`src/rtl/ame_norm_pkg.sv`:
```
`default_nettype none
// ============================================================================
// Module      : ame_norm_pkg
// Description : Shared types and default sizing for the normalizer arbiter:
//               control state encoding, tag pipeline entry and defaults.
// Revision    : 1.0 - initial release
// ============================================================================
package ame_norm_pkg;

  localparam int unsigned DEF_COMP_DATA_BITS = 64;
  localparam int unsigned DEF_NUM_REQ        = 4;
  localparam int unsigned DEF_NORM_LAT       = 2;
  localparam int unsigned DEF_RSP_DEPTH      = 4;

  // Tag id field is sized for the largest supported requester count (256).
  localparam int unsigned TAG_ID_BITS = 8;

  typedef enum logic [1:0] {
    ST_IDLE  = 2'd0,
    ST_RUN   = 2'd1,
    ST_DRAIN = 2'd2
  } state_e;

  typedef struct packed {
    logic                   valid;
    logic [TAG_ID_BITS-1:0] id;
  } tag_t;

endpackage : ame_norm_pkg
`default_nettype wire

```
`src/rtl/ame_norm_fifo.sv`:
```
`default_nettype none
// ============================================================================
// Module      : ame_norm_fifo
// Description : First-word fall-through result FIFO. Push and pop may happen
//               together at any occupancy, including full. Read data is
//               forced to zero while empty so nothing stale leaks out.
// Revision    : 1.0 - initial release
// ============================================================================
module ame_norm_fifo #(
  parameter  int unsigned DEPTH = 4,
  parameter  int unsigned WIDTH = 8,
  localparam int unsigned PTR_W = $clog2(DEPTH),
  localparam int unsigned CNT_W = PTR_W + 1
) (
  input  logic             clk_i,
  input  logic             rst_i,
  input  logic             push_i,
  input  logic [WIDTH-1:0] push_data_i,
  input  logic             pop_i,
  output logic [WIDTH-1:0] pop_data_o,
  output logic             empty_o,
  output logic [CNT_W-1:0] count_o
);

  logic [WIDTH-1:0] mem_q [DEPTH];
  logic [PTR_W-1:0] wr_ptr_q, wr_ptr_d;
  logic [PTR_W-1:0] rd_ptr_q, rd_ptr_d;
  logic [CNT_W-1:0] count_q, count_d;
  logic             do_push;
  logic             do_pop;

  // Handshake qualification and pointer/count next-state
  always_comb begin
    do_pop   = pop_i & (count_q != '0);
    do_push  = push_i & ((count_q != CNT_W'(DEPTH)) | do_pop);
    wr_ptr_d = do_push ? wr_ptr_q + PTR_W'(1) : wr_ptr_q;
    rd_ptr_d = do_pop  ? rd_ptr_q + PTR_W'(1) : rd_ptr_q;
    count_d  = count_q;
    if (do_push && !do_pop) begin
      count_d = count_q + CNT_W'(1);
    end else if (!do_push && do_pop) begin
      count_d = count_q - CNT_W'(1);
    end
  end

  // Pointer and occupancy registers
  always_ff @(posedge clk_i or posedge rst_i) begin
    if (rst_i) begin
      wr_ptr_q <= '0;
      rd_ptr_q <= '0;
      count_q  <= '0;
    end else begin
      wr_ptr_q <= wr_ptr_d;
      rd_ptr_q <= rd_ptr_d;
      count_q  <= count_d;
    end
  end

  // Storage array; contents are don't-care while the slot is not occupied
  always_ff @(posedge clk_i) begin
    if (do_push) begin
      mem_q[wr_ptr_q] <= push_data_i;
    end
  end

  // Fall-through read port
  always_comb begin
    empty_o    = (count_q == '0);
    count_o    = count_q;
    pop_data_o = empty_o ? '0 : mem_q[rd_ptr_q];
  end

endmodule : ame_norm_fifo
`default_nettype wire

```
`src/rtl/ame_norm_arb.sv`:
```
`default_nettype none
// ============================================================================
// Module      : ame_norm_arb
// Description : Round-robin arbiter sharing one fixed-latency normalizer
//               between several requesters. A tag pipeline tracks which
//               requester owns each normalizer slot; results are collected
//               into a credit-protected FIFO and returned in grant order.
// Revision    : 1.0 - initial release
// ============================================================================
module ame_norm_arb
  import ame_norm_pkg::*;
#(
  parameter  int unsigned COMP_DATA_BITS = DEF_COMP_DATA_BITS,
  parameter  int unsigned NUM_REQ        = DEF_NUM_REQ,
  parameter  int unsigned NORM_LAT       = DEF_NORM_LAT,
  parameter  int unsigned RSP_DEPTH      = DEF_RSP_DEPTH,
  localparam int unsigned SHIFT_W        = $clog2(COMP_DATA_BITS),
  localparam int unsigned ID_W           = $clog2(NUM_REQ),
  localparam int unsigned CNT_W          = $clog2(RSP_DEPTH) + 1
) (
  input  logic                                    clk_i,
  input  logic                                    rst_i,
  input  logic                                    enable_i,
  output logic                                    busy_o,
  input  logic [NUM_REQ-1:0]                      req_valid_i,
  output logic [NUM_REQ-1:0]                      req_ready_o,
  input  logic [NUM_REQ-1:0][COMP_DATA_BITS-1:0]  req_data_i,
  input  logic [NUM_REQ-1:0][SHIFT_W-1:0]         req_shift_i,
  output logic                                    norm_init_o,
  output logic [SHIFT_W-1:0]                      norm_shift_o,
  output logic [COMP_DATA_BITS-1:0]               norm_data_o,
  input  logic                                    norm_done_i,
  input  logic [COMP_DATA_BITS-1:0]               norm_data_i,
  output logic                                    rsp_valid_o,
  input  logic                                    rsp_ready_i,
  output logic [ID_W-1:0]                         rsp_id_o,
  output logic [COMP_DATA_BITS-1:0]               rsp_data_o
);

  localparam int unsigned FIFO_W = ID_W + COMP_DATA_BITS;

  state_e            state_q, state_d;
  logic [ID_W-1:0]   rr_ptr_q, rr_ptr_d;
  logic [CNT_W-1:0]  inflight_q, inflight_d;
  logic              err_q, err_d;
  tag_t              tag_q [NORM_LAT];
  tag_t              tag_d [NORM_LAT];

  logic              run;
  logic              credit_ok;
  logic              grant_found;
  logic [ID_W-1:0]   grant_idx;
  logic [ID_W-1:0]   cand_idx;
  logic              xfer;
  tag_t              head;
  logic              head_exit;
  logic              push;
  logic [FIFO_W-1:0] pop_data;
  logic              fifo_empty;
  logic [CNT_W-1:0]  fifo_cnt;
  logic              unused_head_id;

  // State register plus all other control flops
  always_ff @(posedge clk_i or posedge rst_i) begin
    if (rst_i) begin
      state_q    <= ST_IDLE;
      rr_ptr_q   <= ID_W'(NUM_REQ - 1);
      inflight_q <= '0;
      err_q      <= 1'b0;
      for (int i = 0; i < NORM_LAT; i++) begin
        tag_q[i] <= '0;
      end
    end else begin
      state_q    <= state_d;
      rr_ptr_q   <= rr_ptr_d;
      inflight_q <= inflight_d;
      err_q      <= err_d;
      tag_q      <= tag_d;
    end
  end

  // Next-state: DRAIN waits for the normalizer pipeline to empty
  always_comb begin
    state_d = state_q;
    case (state_q)
      ST_IDLE:  if (enable_i) state_d = ST_RUN;
      ST_RUN:   if (!enable_i) state_d = ST_DRAIN;
      ST_DRAIN: begin
        if (enable_i) begin
          state_d = ST_RUN;
        end else if (inflight_q == '0) begin
          state_d = ST_IDLE;
        end
      end
      default:  state_d = ST_IDLE;
    endcase
  end

  // State-decoded outputs; a sticky error keeps busy asserted until reset
  always_comb begin
    run         = (state_q == ST_RUN);
    norm_init_o = (state_q != ST_IDLE);
    busy_o      = (state_q != ST_IDLE) | err_q;
  end

  // Round-robin search starting just after the last granted requester
  always_comb begin
    grant_found = 1'b0;
    grant_idx   = '0;
    cand_idx    = '0;
    for (int unsigned i = 1; i <= NUM_REQ; i++) begin
      cand_idx = ID_W'((32'(rr_ptr_q) + i) % NUM_REQ);
      if (!grant_found && req_valid_i[cand_idx]) begin
        grant_found = 1'b1;
        grant_idx   = cand_idx;
      end
    end
  end

  // Grant gated by state and by FIFO credit covering every in-flight result
  always_comb begin
    credit_ok   = ({1'b0, inflight_q} + {1'b0, fifo_cnt}) < (CNT_W + 1)'(RSP_DEPTH);
    req_ready_o = '0;
    if (run && credit_ok && grant_found) begin
      req_ready_o[grant_idx] = 1'b1;
    end
    xfer         = |(req_valid_i & req_ready_o);
    norm_data_o  = xfer ? req_data_i[grant_idx]  : '0;
    norm_shift_o = xfer ? req_shift_i[grant_idx] : '0;
    rr_ptr_d     = xfer ? grant_idx : rr_ptr_q;
  end

  // Tag pipeline mirrors the normalizer latency; head meets norm_done_i
  always_comb begin
    tag_d = tag_q;
    if (norm_init_o) begin
      tag_d[0].valid = xfer;
      tag_d[0].id    = xfer ? TAG_ID_BITS'(grant_idx) : '0;
      for (int i = 1; i < NORM_LAT; i++) begin
        tag_d[i] = tag_q[i - 1];
      end
    end
  end

  // Head retirement: push on matching done, flag error on a missing one
  always_comb begin
    head       = tag_q[NORM_LAT - 1];
    head_exit  = norm_init_o & head.valid;
    push       = head_exit & norm_done_i;
    err_d      = err_q | (head_exit & ~norm_done_i);
    inflight_d = inflight_q;
    if (xfer && !head_exit) begin
      inflight_d = inflight_q + CNT_W'(1);
    end else if (!xfer && head_exit) begin
      inflight_d = inflight_q - CNT_W'(1);
    end
  end

  // Upper tag id bits exist only to support larger requester counts
  assign unused_head_id = ^head.id;

  ame_norm_fifo #(
    .DEPTH (RSP_DEPTH),
    .WIDTH (FIFO_W)
  ) u_fifo (
    .clk_i       (clk_i),
    .rst_i       (rst_i),
    .push_i      (push),
    .push_data_i ({head.id[ID_W-1:0], norm_data_i}),
    .pop_i       (rsp_ready_i),
    .pop_data_o  (pop_data),
    .empty_o     (fifo_empty),
    .count_o     (fifo_cnt)
  );

  // Result stream view of the FIFO head
  always_comb begin
    rsp_valid_o = ~fifo_empty;
    rsp_id_o    = pop_data[FIFO_W-1 -: ID_W];
    rsp_data_o  = pop_data[COMP_DATA_BITS-1:0];
  end

endmodule : ame_norm_arb
`default_nettype wire

```
`config.mk`:
```
export PLATFORM = asap7
export DESIGN_NAME = ame_norm_arb
export DESIGN_NICKNAME = d
export VERILOG_FILES = /design/src/rtl/ame_norm_pkg.sv /design/src/rtl/ame_norm_fifo.sv /design/src/rtl/ame_norm_arb.sv
export SDC_FILE = /design/constraint.sdc
export NUM_CORES = 1
export LEC_CHECK = 0
export BUFFER_PORTS_ARGS = -buffer_cell BUFx2_ASAP7_75t_R
export CORE_MARGIN = 0.75
export CORE_UTILIZATION = 50
export CORNER = WC
export CTS_BUF_LIST = BUFx4_ASAP7_75t_R BUFx8_ASAP7_75t_R BUFx16f_ASAP7_75t_R
export DETAILED_ROUTE_END_ITERATION = 8
export GPL_TIMING_DRIVEN = 0
export PLACE_DENSITY = 0.84
export RECOVER_POWER = 25
export SYNTH_ARGS = -nofsm -noshare
export SYNTH_HDL_FRONTEND = slang
export SYNTH_SLANG_ARGS = --single-unit
```
`constraint.sdc`:
```
# times in ps, capacitances in fF
create_clock -name clk_i -period 651 [get_ports clk_i]
set_input_delay 130.2 -clock clk_i [delete_from_list [all_inputs] [get_ports clk_i]]
set_output_delay 130.2 -clock clk_i [all_outputs]
set_load 1 [all_outputs]
```
==> run_results.csv, run 1 <==
group,metric,value,unit
status,outcome,"finished with violations",
status,violations,"negative setup slack",
place,gp_congestion,0.739,
place,placed_area,269,µm²
drt,wl_per_cell,2.90,µm
drt,wl_m3,3420,µm
clock_tree,ctsLongestPathBuffers,3,
pwr,power.density,9300,nW/µm²
clock_tree,cts_tree,"built",
clock_tree,cts_root_buf,"BUFx8",
setup_path,cp-start-kind,"register",
cells_and_area,n_antenna_cell,0,
timing,fmax,1360,MHz
global_route,grt_usage,16.2,%
timing,worstMarginPinSlew,283,ps
place,place_inst,2492,
global_route,overflow,0,
cells_and_area,fin_util,62.5,%
floorplanning,dieArea,522,µm²
logic_synthesis,synth_area_leaders,"DFFHQNx1, AO21x1, OA211x2, NOR2x1, NAND2x1",
logic_synthesis,ys_seq_elements,285,
global_route,grt_pass1_wl,10700,µm
drt,first_pass_iters,4,
floorplanning,core-area,449,µm²
logic_synthesis,synth_ff_type,"DFFHQNx1",
setup_path,critPathTopFamily,"compound AO/OA/AOI/OAI gates",
setup_path,worstPathRequired,521,ps
min_path,min_path_type,"primary input to register",
drt,ant_nets,0,
setup_path,cp.arrival,604,ps
logic_synthesis,avgSynthCellArea,0.125,µm²
setup_path,path_cells,"OA211x2, BUFx6f, BUFx3, OA211x2, AO21x1, AO222x2, BUFx2",
cells_and_area,final_cell_count_no_fill,2547,
cells_and_area,final_area,281,µm²
timing,rsz0062_at_grt,"yes",
logic_synthesis,yosysSeqAreaShare,37.3,%
setup_path,cpMostUsedCell,"OA211x2",
timing,fin_hold_ws,24.9,ps
place,port-buffer-count,495,
logic_synthesis,ys.warnings.count,1,
pwr,leakage,3.61,µW
setup_path,worst_path_max_delay_cell,"DFFASRHQNx1",
logic_synthesis,synth_top_area_share,33.8,%
logic_synthesis,yosys-top-cells-count,"AO21x1, DFFHQNx1, OA211x2",
setup_path,cp_max_fo,10,
setup_path,worst_setup_path_end_kind,"primary output",
logic_synthesis,synth_area,228,µm²
drt,route.detailed.drc,0,
logic_synthesis,netlist_instances,1821,
floorplanning,io_pins,496,
drt,m2_length,2220,µm
setup_path,crit_buf_inv,3,
logic_synthesis,ys_types,40,
clock_tree,htree_levels,1,
timing,final_period_minus_worst_setup_slack,735,ps
logic_synthesis,yosys.area.top_type,"DFFHQNx1",
global_route,grt_pass1_vias,19078,
cells_and_area,regArea,84.9,µm²
cells_and_area,drive_above_1_share,49.1,%
drt,dr_total_vias,20601,
logic_synthesis,synth.most_common_cell,"AO21x1",
timing,slew_viol_final,0,
floorplanning,rows,78,
timing,worst_slack,-83.6,ps
floorplanning,fp.dieW,22.8,µm
cells_and_area,fin_nets,2736,
floorplanning,die_h,22.8,µm
timing,period_share,113,%
drt,viasPerCell,8.09,
timing,setup_viol,95,
timing,skew,9.44,ps
clock_tree,clkTransAtPathRegs,23,ps
logic_synthesis,async_flop_share,7.37,%
clock_tree,insertion_delay,121,ps
drt,drt-initial-drc-count,458,
pwr,peakVddDrop,6440,µV
setup_path,cpPeakStageDelay,113,ps
cells_and_area,fill_cells,2248,
place,dp_hpwl,5670,µm
job,cap_violations,0,
cells_and_area,multiInputGateArea,121,µm²
drt,wl_m4,1100,µm
pwr,power,2610,µW
drt,totalWireLength,7380,µm
timing,hold_viol,0,
cells_and_area,syn_to_final_growth,23.3,%
setup_path,critPathKind,"register to primary output",
global_route,grt_start_max_net_pins,26,
floorplanning,start_util,50.7,%
clock_tree,cts_buffers,16,
timing,slew_headroom,11.6,%
clock_tree,cts_sinks,285,
[state kept, by name, indices dropped and copies added, names as in the netlist]
register and cells:
inflight_q 3, u_fifo.mem_q 264, err_q 1, tag_q 3, u_fifo.rd_ptr_q 2, head 3, state_q 2, u_fifo.count_o 3
u_fifo.wr_ptr_q 2, rr_ptr_q 2
[cell families (layout without fill, tap and decap cells)]
family	after synthesis	count (layout)	synth area share, %
AOI/OAI and AO/OA	737	737	34.3
xor gates and xnor gates	7	7	0.493
adders and majority gates	1	1	0.0896
buffers and inverters	328	878	9.79
DFF	285	285	37.3
other	1	21	0.0192
and+or+nand+nor	462	462	18.0
[what timing repair did]
item | in CTS | in global routing
setup endpoints to repair | 125 | 141
hold buffers | 0 | 0
pin swaps | 5 | 2
gates cloned | 1 | 0
resized for setup | 55 | 60
setup buffers | 14 | 14
[cells in the final DEF, fill, tap and decap left out, drive strengths merged, types with 2 or more instances in the layout]
cell type    n
NOR2       198
XNOR2        7
AND2        70
OR2          3
OA211      222
OR3          7
OAI21        4
DFFASRHQN   21
BUF        722
AO22        18
AO221        7
AOI21        9
AND5         2
DFFHQN     264
AO21       347
AO222       42
AO32         4
OA21        79
INV        156
AND4         4
TIEHI       21
AND3        26
NAND2      149
[path summary, 6_finish.rpt]
check | end | start | slack, ps | cells past startpoint
max in group asynchronous | rr_ptr_q[0] | rst_i | 445 | 2
min | state_q[1] | enable_i | 25 | 2
max reg2reg | u_fifo.mem_q[1][38] | state_q[0] | 117 | 8
min reg2reg | err_q | err_q | 82 | 1
min in group asynchronous | head[8] | rst_i | 84 | 2
max | norm_data_o[61] | rr_ptr_q[1] | -84 | 7
[layer usage]
layer | vias up | track usage, % | part of all wire (%)
M7 | - | 1.25 | 0.87
M6 | 12 | 0.0593 | 0.041
M5 | 18 | 7.55 | 7.6
M4 | 409 | 6.06 | 15
M3 | 2046 | 32.4 | 46
M2 | 10693 | 32.7 | 30
M1 | 7423 | - | -
[area by class of cell]
class | count | share of cell area [%]
Sequential cell | 285 | 30.3
Inverter | 153 | 2.38
Clock inverter | 3 | 0.0727
Tie cell | 21 | 0.327
Buffer | 174 | 6.21
Tap cell | 156 | 1.62
Clock buffer | 24 | 2.27
Multi-Input combinational cell | 1207 | 43.0
Timing Repair Buffer | 524 | 13.9
[through the flow]
step	setup TNS (ps)	setup WS, ps
2_1_floorplan	0	80.0
3_3_place_gp	-3915	-79.2
3_5_place_dp	-4251	-82.8
4_1_cts	-5277	-73.0
5_1_grt	-6426	-93.2
6_report	-4700	-83.6
[where the power goes]
part           switching [µW]  internal, µW
Combinational             606           774
Sequential                142           787
Clock                     138           161
No activity file was read; power rests on OpenSTA's default activity.
==> run 2, diff against run 1 <==
- PLACE_DENSITY: 0.84 -> unset
- PLACE_DENSITY_LB_ADDON: unset -> 0.25
- SYNTH_HIERARCHICAL: unset -> 1
- SYNTH_MINIMUM_KEEP_SIZE: unset -> 0
==> run 2 against run 1 <==
Against the previous run: the run still ends with negative setup slack unresolved; register-to-register slack worse by 56 ps; count of clock-buffer cells in the layout stayed put; critical path depth grew 2; cell area up 3.6%; via count shrank 3.5%; area after synthesis is 3.1% higher; cell count is 4.0% higher; clock power barely moved; clock skew up 0.54 ps; combinational power up 12%.
==> run_results.csv, run 2 <==
group,metric,value,unit
cells_and_area,syn_to_final_growth,23.9,%
clock_tree,cts_tree,"built",
timing,skew,9.98,ps
logic_synthesis,yosysSeqAreaShare,36.2,%
logic_synthesis,ys_types,35,
logic_synthesis,avgSynthCellArea,0.123,µm²
clock_tree,htree_levels,1,
setup_path,worst_path_max_delay_cell,"DFFASRHQNx1",
place,port-buffer-count,494,
setup_path,cp-start-kind,"register",
place,gp_congestion,0.767,
logic_synthesis,synth_top_area_share,32.8,%
cells_and_area,fin_nets,2834,
pwr,leakage,3.66,µW
global_route,grt_usage,14.8,%
pwr,power,2810,µW
cells_and_area,largest_register_ffs,264,
timing,tns,-4213,ps
global_route,grt_pass1_wl,10000,µm
logic_synthesis,synth.most_common_cell,"AO21x1",
floorplanning,dieArea,537,µm²
place,place_inst,2587,
drt,wl_per_cell,2.62,µm
cells_and_area,final_common_cell,"BUFx2",
timing,hold_viol,0,
drt,viasPerCell,7.51,
logic_synthesis,ys_seq_elements,285,
timing,final_period_minus_worst_setup_slack,716,ps
logic_synthesis,ys.warnings.count,33,
cells_and_area,final_cell_count_no_fill,2649,
clock_tree,cts_buffers,17,
logic_synthesis,synth_area,235,µm²
logic_synthesis,synth_ff_type,"DFFHQNx1",
drt,dr_total_vias,19886,
timing,period_share,110,%
cells_and_area,n_antenna_cell,0,
timing,slew_headroom,37.4,%
drt,drt-initial-drc-count,336,
clock_tree,ctsLongestPathBuffers,3,
drt,first_pass_iters,4,
logic_synthesis,yosys-top-cells-count,"AO21x1, DFFHQNx1, NOR2x1",
floorplanning,core-area,468,µm²
floorplanning,fp.dieW,23.2,µm
setup_path,cp.arrival,586,ps
status,outcome,"finished with violations",
pwr,power.density,9650,nW/µm²
timing,worstMarginPinSlew,200,ps
drt,totalWireLength,6940,µm
global_route,overflow,0,
clock_tree,insertion_delay,120,ps
floorplanning,die_h,23.2,µm
pwr,peakVddDrop,6100,µV
setup_path,worst_setup_path_end_kind,"primary output",
floorplanning,io_pins,496,
drt,ant_nets,0,
drt,route.detailed.drc,0,
setup_path,worstPathRequired,521,ps
place,dp_hpwl,5340,µm
floorplanning,rows,80,
cells_and_area,regMostFlops,"u_fifo/mem_q",
timing,rsz0062_at_grt,"yes",
place,dpl_worst_slack,-37.4,ps
cells_and_area,final_cell_mix,"BUFx2, AO21x1, DFFHQNx1, NOR2x1, INVx1",
floorplanning,start_util,50.2,%
logic_synthesis,netlist_instances,1914,
cells_and_area,drive_above_1_share,48.4,%
global_route,grt_start_max_net_pins,25,
setup_path,cp_max_fo,10,
logic_synthesis,async_flop_share,7.37,%
setup_path,cpPeakStageDelay,103,ps
timing,setup_viol,123,
timing,worst_slack,-65.1,ps
global_route,grt_pass1_vias,18643,
timing,fmax,1400,MHz
timing,slew_viol_final,0,
min_path,min_path_type,"primary input to register",
job,cap_violations,0,
clock_tree,cts_sinks,285,
logic_synthesis,yosys.area.top_type,"DFFHQNx1",
logic_synthesis,synth_area_leaders,"DFFHQNx1, AO21x1, NOR2x1, OA211x2, AND2x2",
clock_tree,clkTransAtPathRegs,24,ps
setup_path,path_cells,"BUFx3, AOI221x1, OA21x2, BUFx6f, BUFx6f, AND2x2, AO21x1, AO22x2, BUFx3",
status,violations,"negative setup slack",
setup_path,critPathKind,"register to primary output",
clock_tree,cts_root_buf,"BUFx8",
-- run 2: critical path: cells and delay by family (launching register included) --
kind                   cells  cell delay, ps
AND/OR/NAND/NOR            1              34
buffers and inverters      4             142
flip-flops                 1             103
AO/OA/AOI/OAI              4             182
-- run 2: cells by family after synthesis --
| family | share of synthesized area, % |
|---|---|
| buffers and inverters | 9.73 |
| other | 0.0372 |
| adders and majority gates | 0.174 |
| AOI/OAI and AO/OA | 34.3 |
| DFF | 36.2 |
| and+or+nand+nor | 19.1 |
| xor gates and xnor gates | 0.484 |
-- run 2: worst paths after layout --
path                                    from                 end  slack [ps]  depth (start not counted)
hold / removal                      enable_i          state_q[1]          20                          2
hold reg to reg                        err_q               err_q          85                          1
max in group asynchronous              rst_i         rr_ptr_q[0]         491                          2
setup / recovery                 rr_ptr_q[0]     norm_data_o[28]         -65                          9
setup reg to reg           u_fifo/count_o[1]   u_fifo/count_o[1]          61                         11
min in group asynchronous              rst_i  u_fifo/wr_ptr_q[0]          34                          2
-- run 2: metal layers --
metal,track usage (%),wire length (µm),up-vias
M7,0,0,-
M1,-,-,7541
M5,5.23,418,6
M6,0,1,0
M2,32.9,2390,10281
M3,27.7,3060,1691
M4,7.03,1070,367
-- run 2: cell type report --
cell class                 instances  area [µm²]
clock buffer                      24        6.17
fill                            2636         177
sequential                       285        84.9
tie                               21       0.919
inverter                         159        6.97
clock inverter                     5       0.671
tap                              160        4.67
buffer                           166        17.3
timing repair buffer             526        40.8
multi-input combinational       1303         129
-- run 2: per-stage QoR --
stage / instance area, µm² / util [%] / hold WS, ps
3_3_place_gp: 276 / 59.1 / 83.5
3_5_place_dp: 276 / 59.1 / 85.3
5_1_grt: 291 / 62.2 / 15.8
2_1_floorplan: 236 / - / 80.7
4_1_cts: 287 / 61.3 / 17.4
6_report: 291 / 62.2 / 20.0
-- run 2: timing repair --
action	4_1_cts	5_1_grt
endpoints found under the setup margin	139	114
gates cloned	3	6
pin swaps	7	7
hold buffers	0	0
gates resized for setup	102	76
setup buffers	15	10
-- run 2: where the power goes --
group          internal, µW  leakage, µW  switching [µW]
clock network           158        0.139             142
logic                   874         2.64             664
registers               802        0.879             163
total                  1830         3.66             969
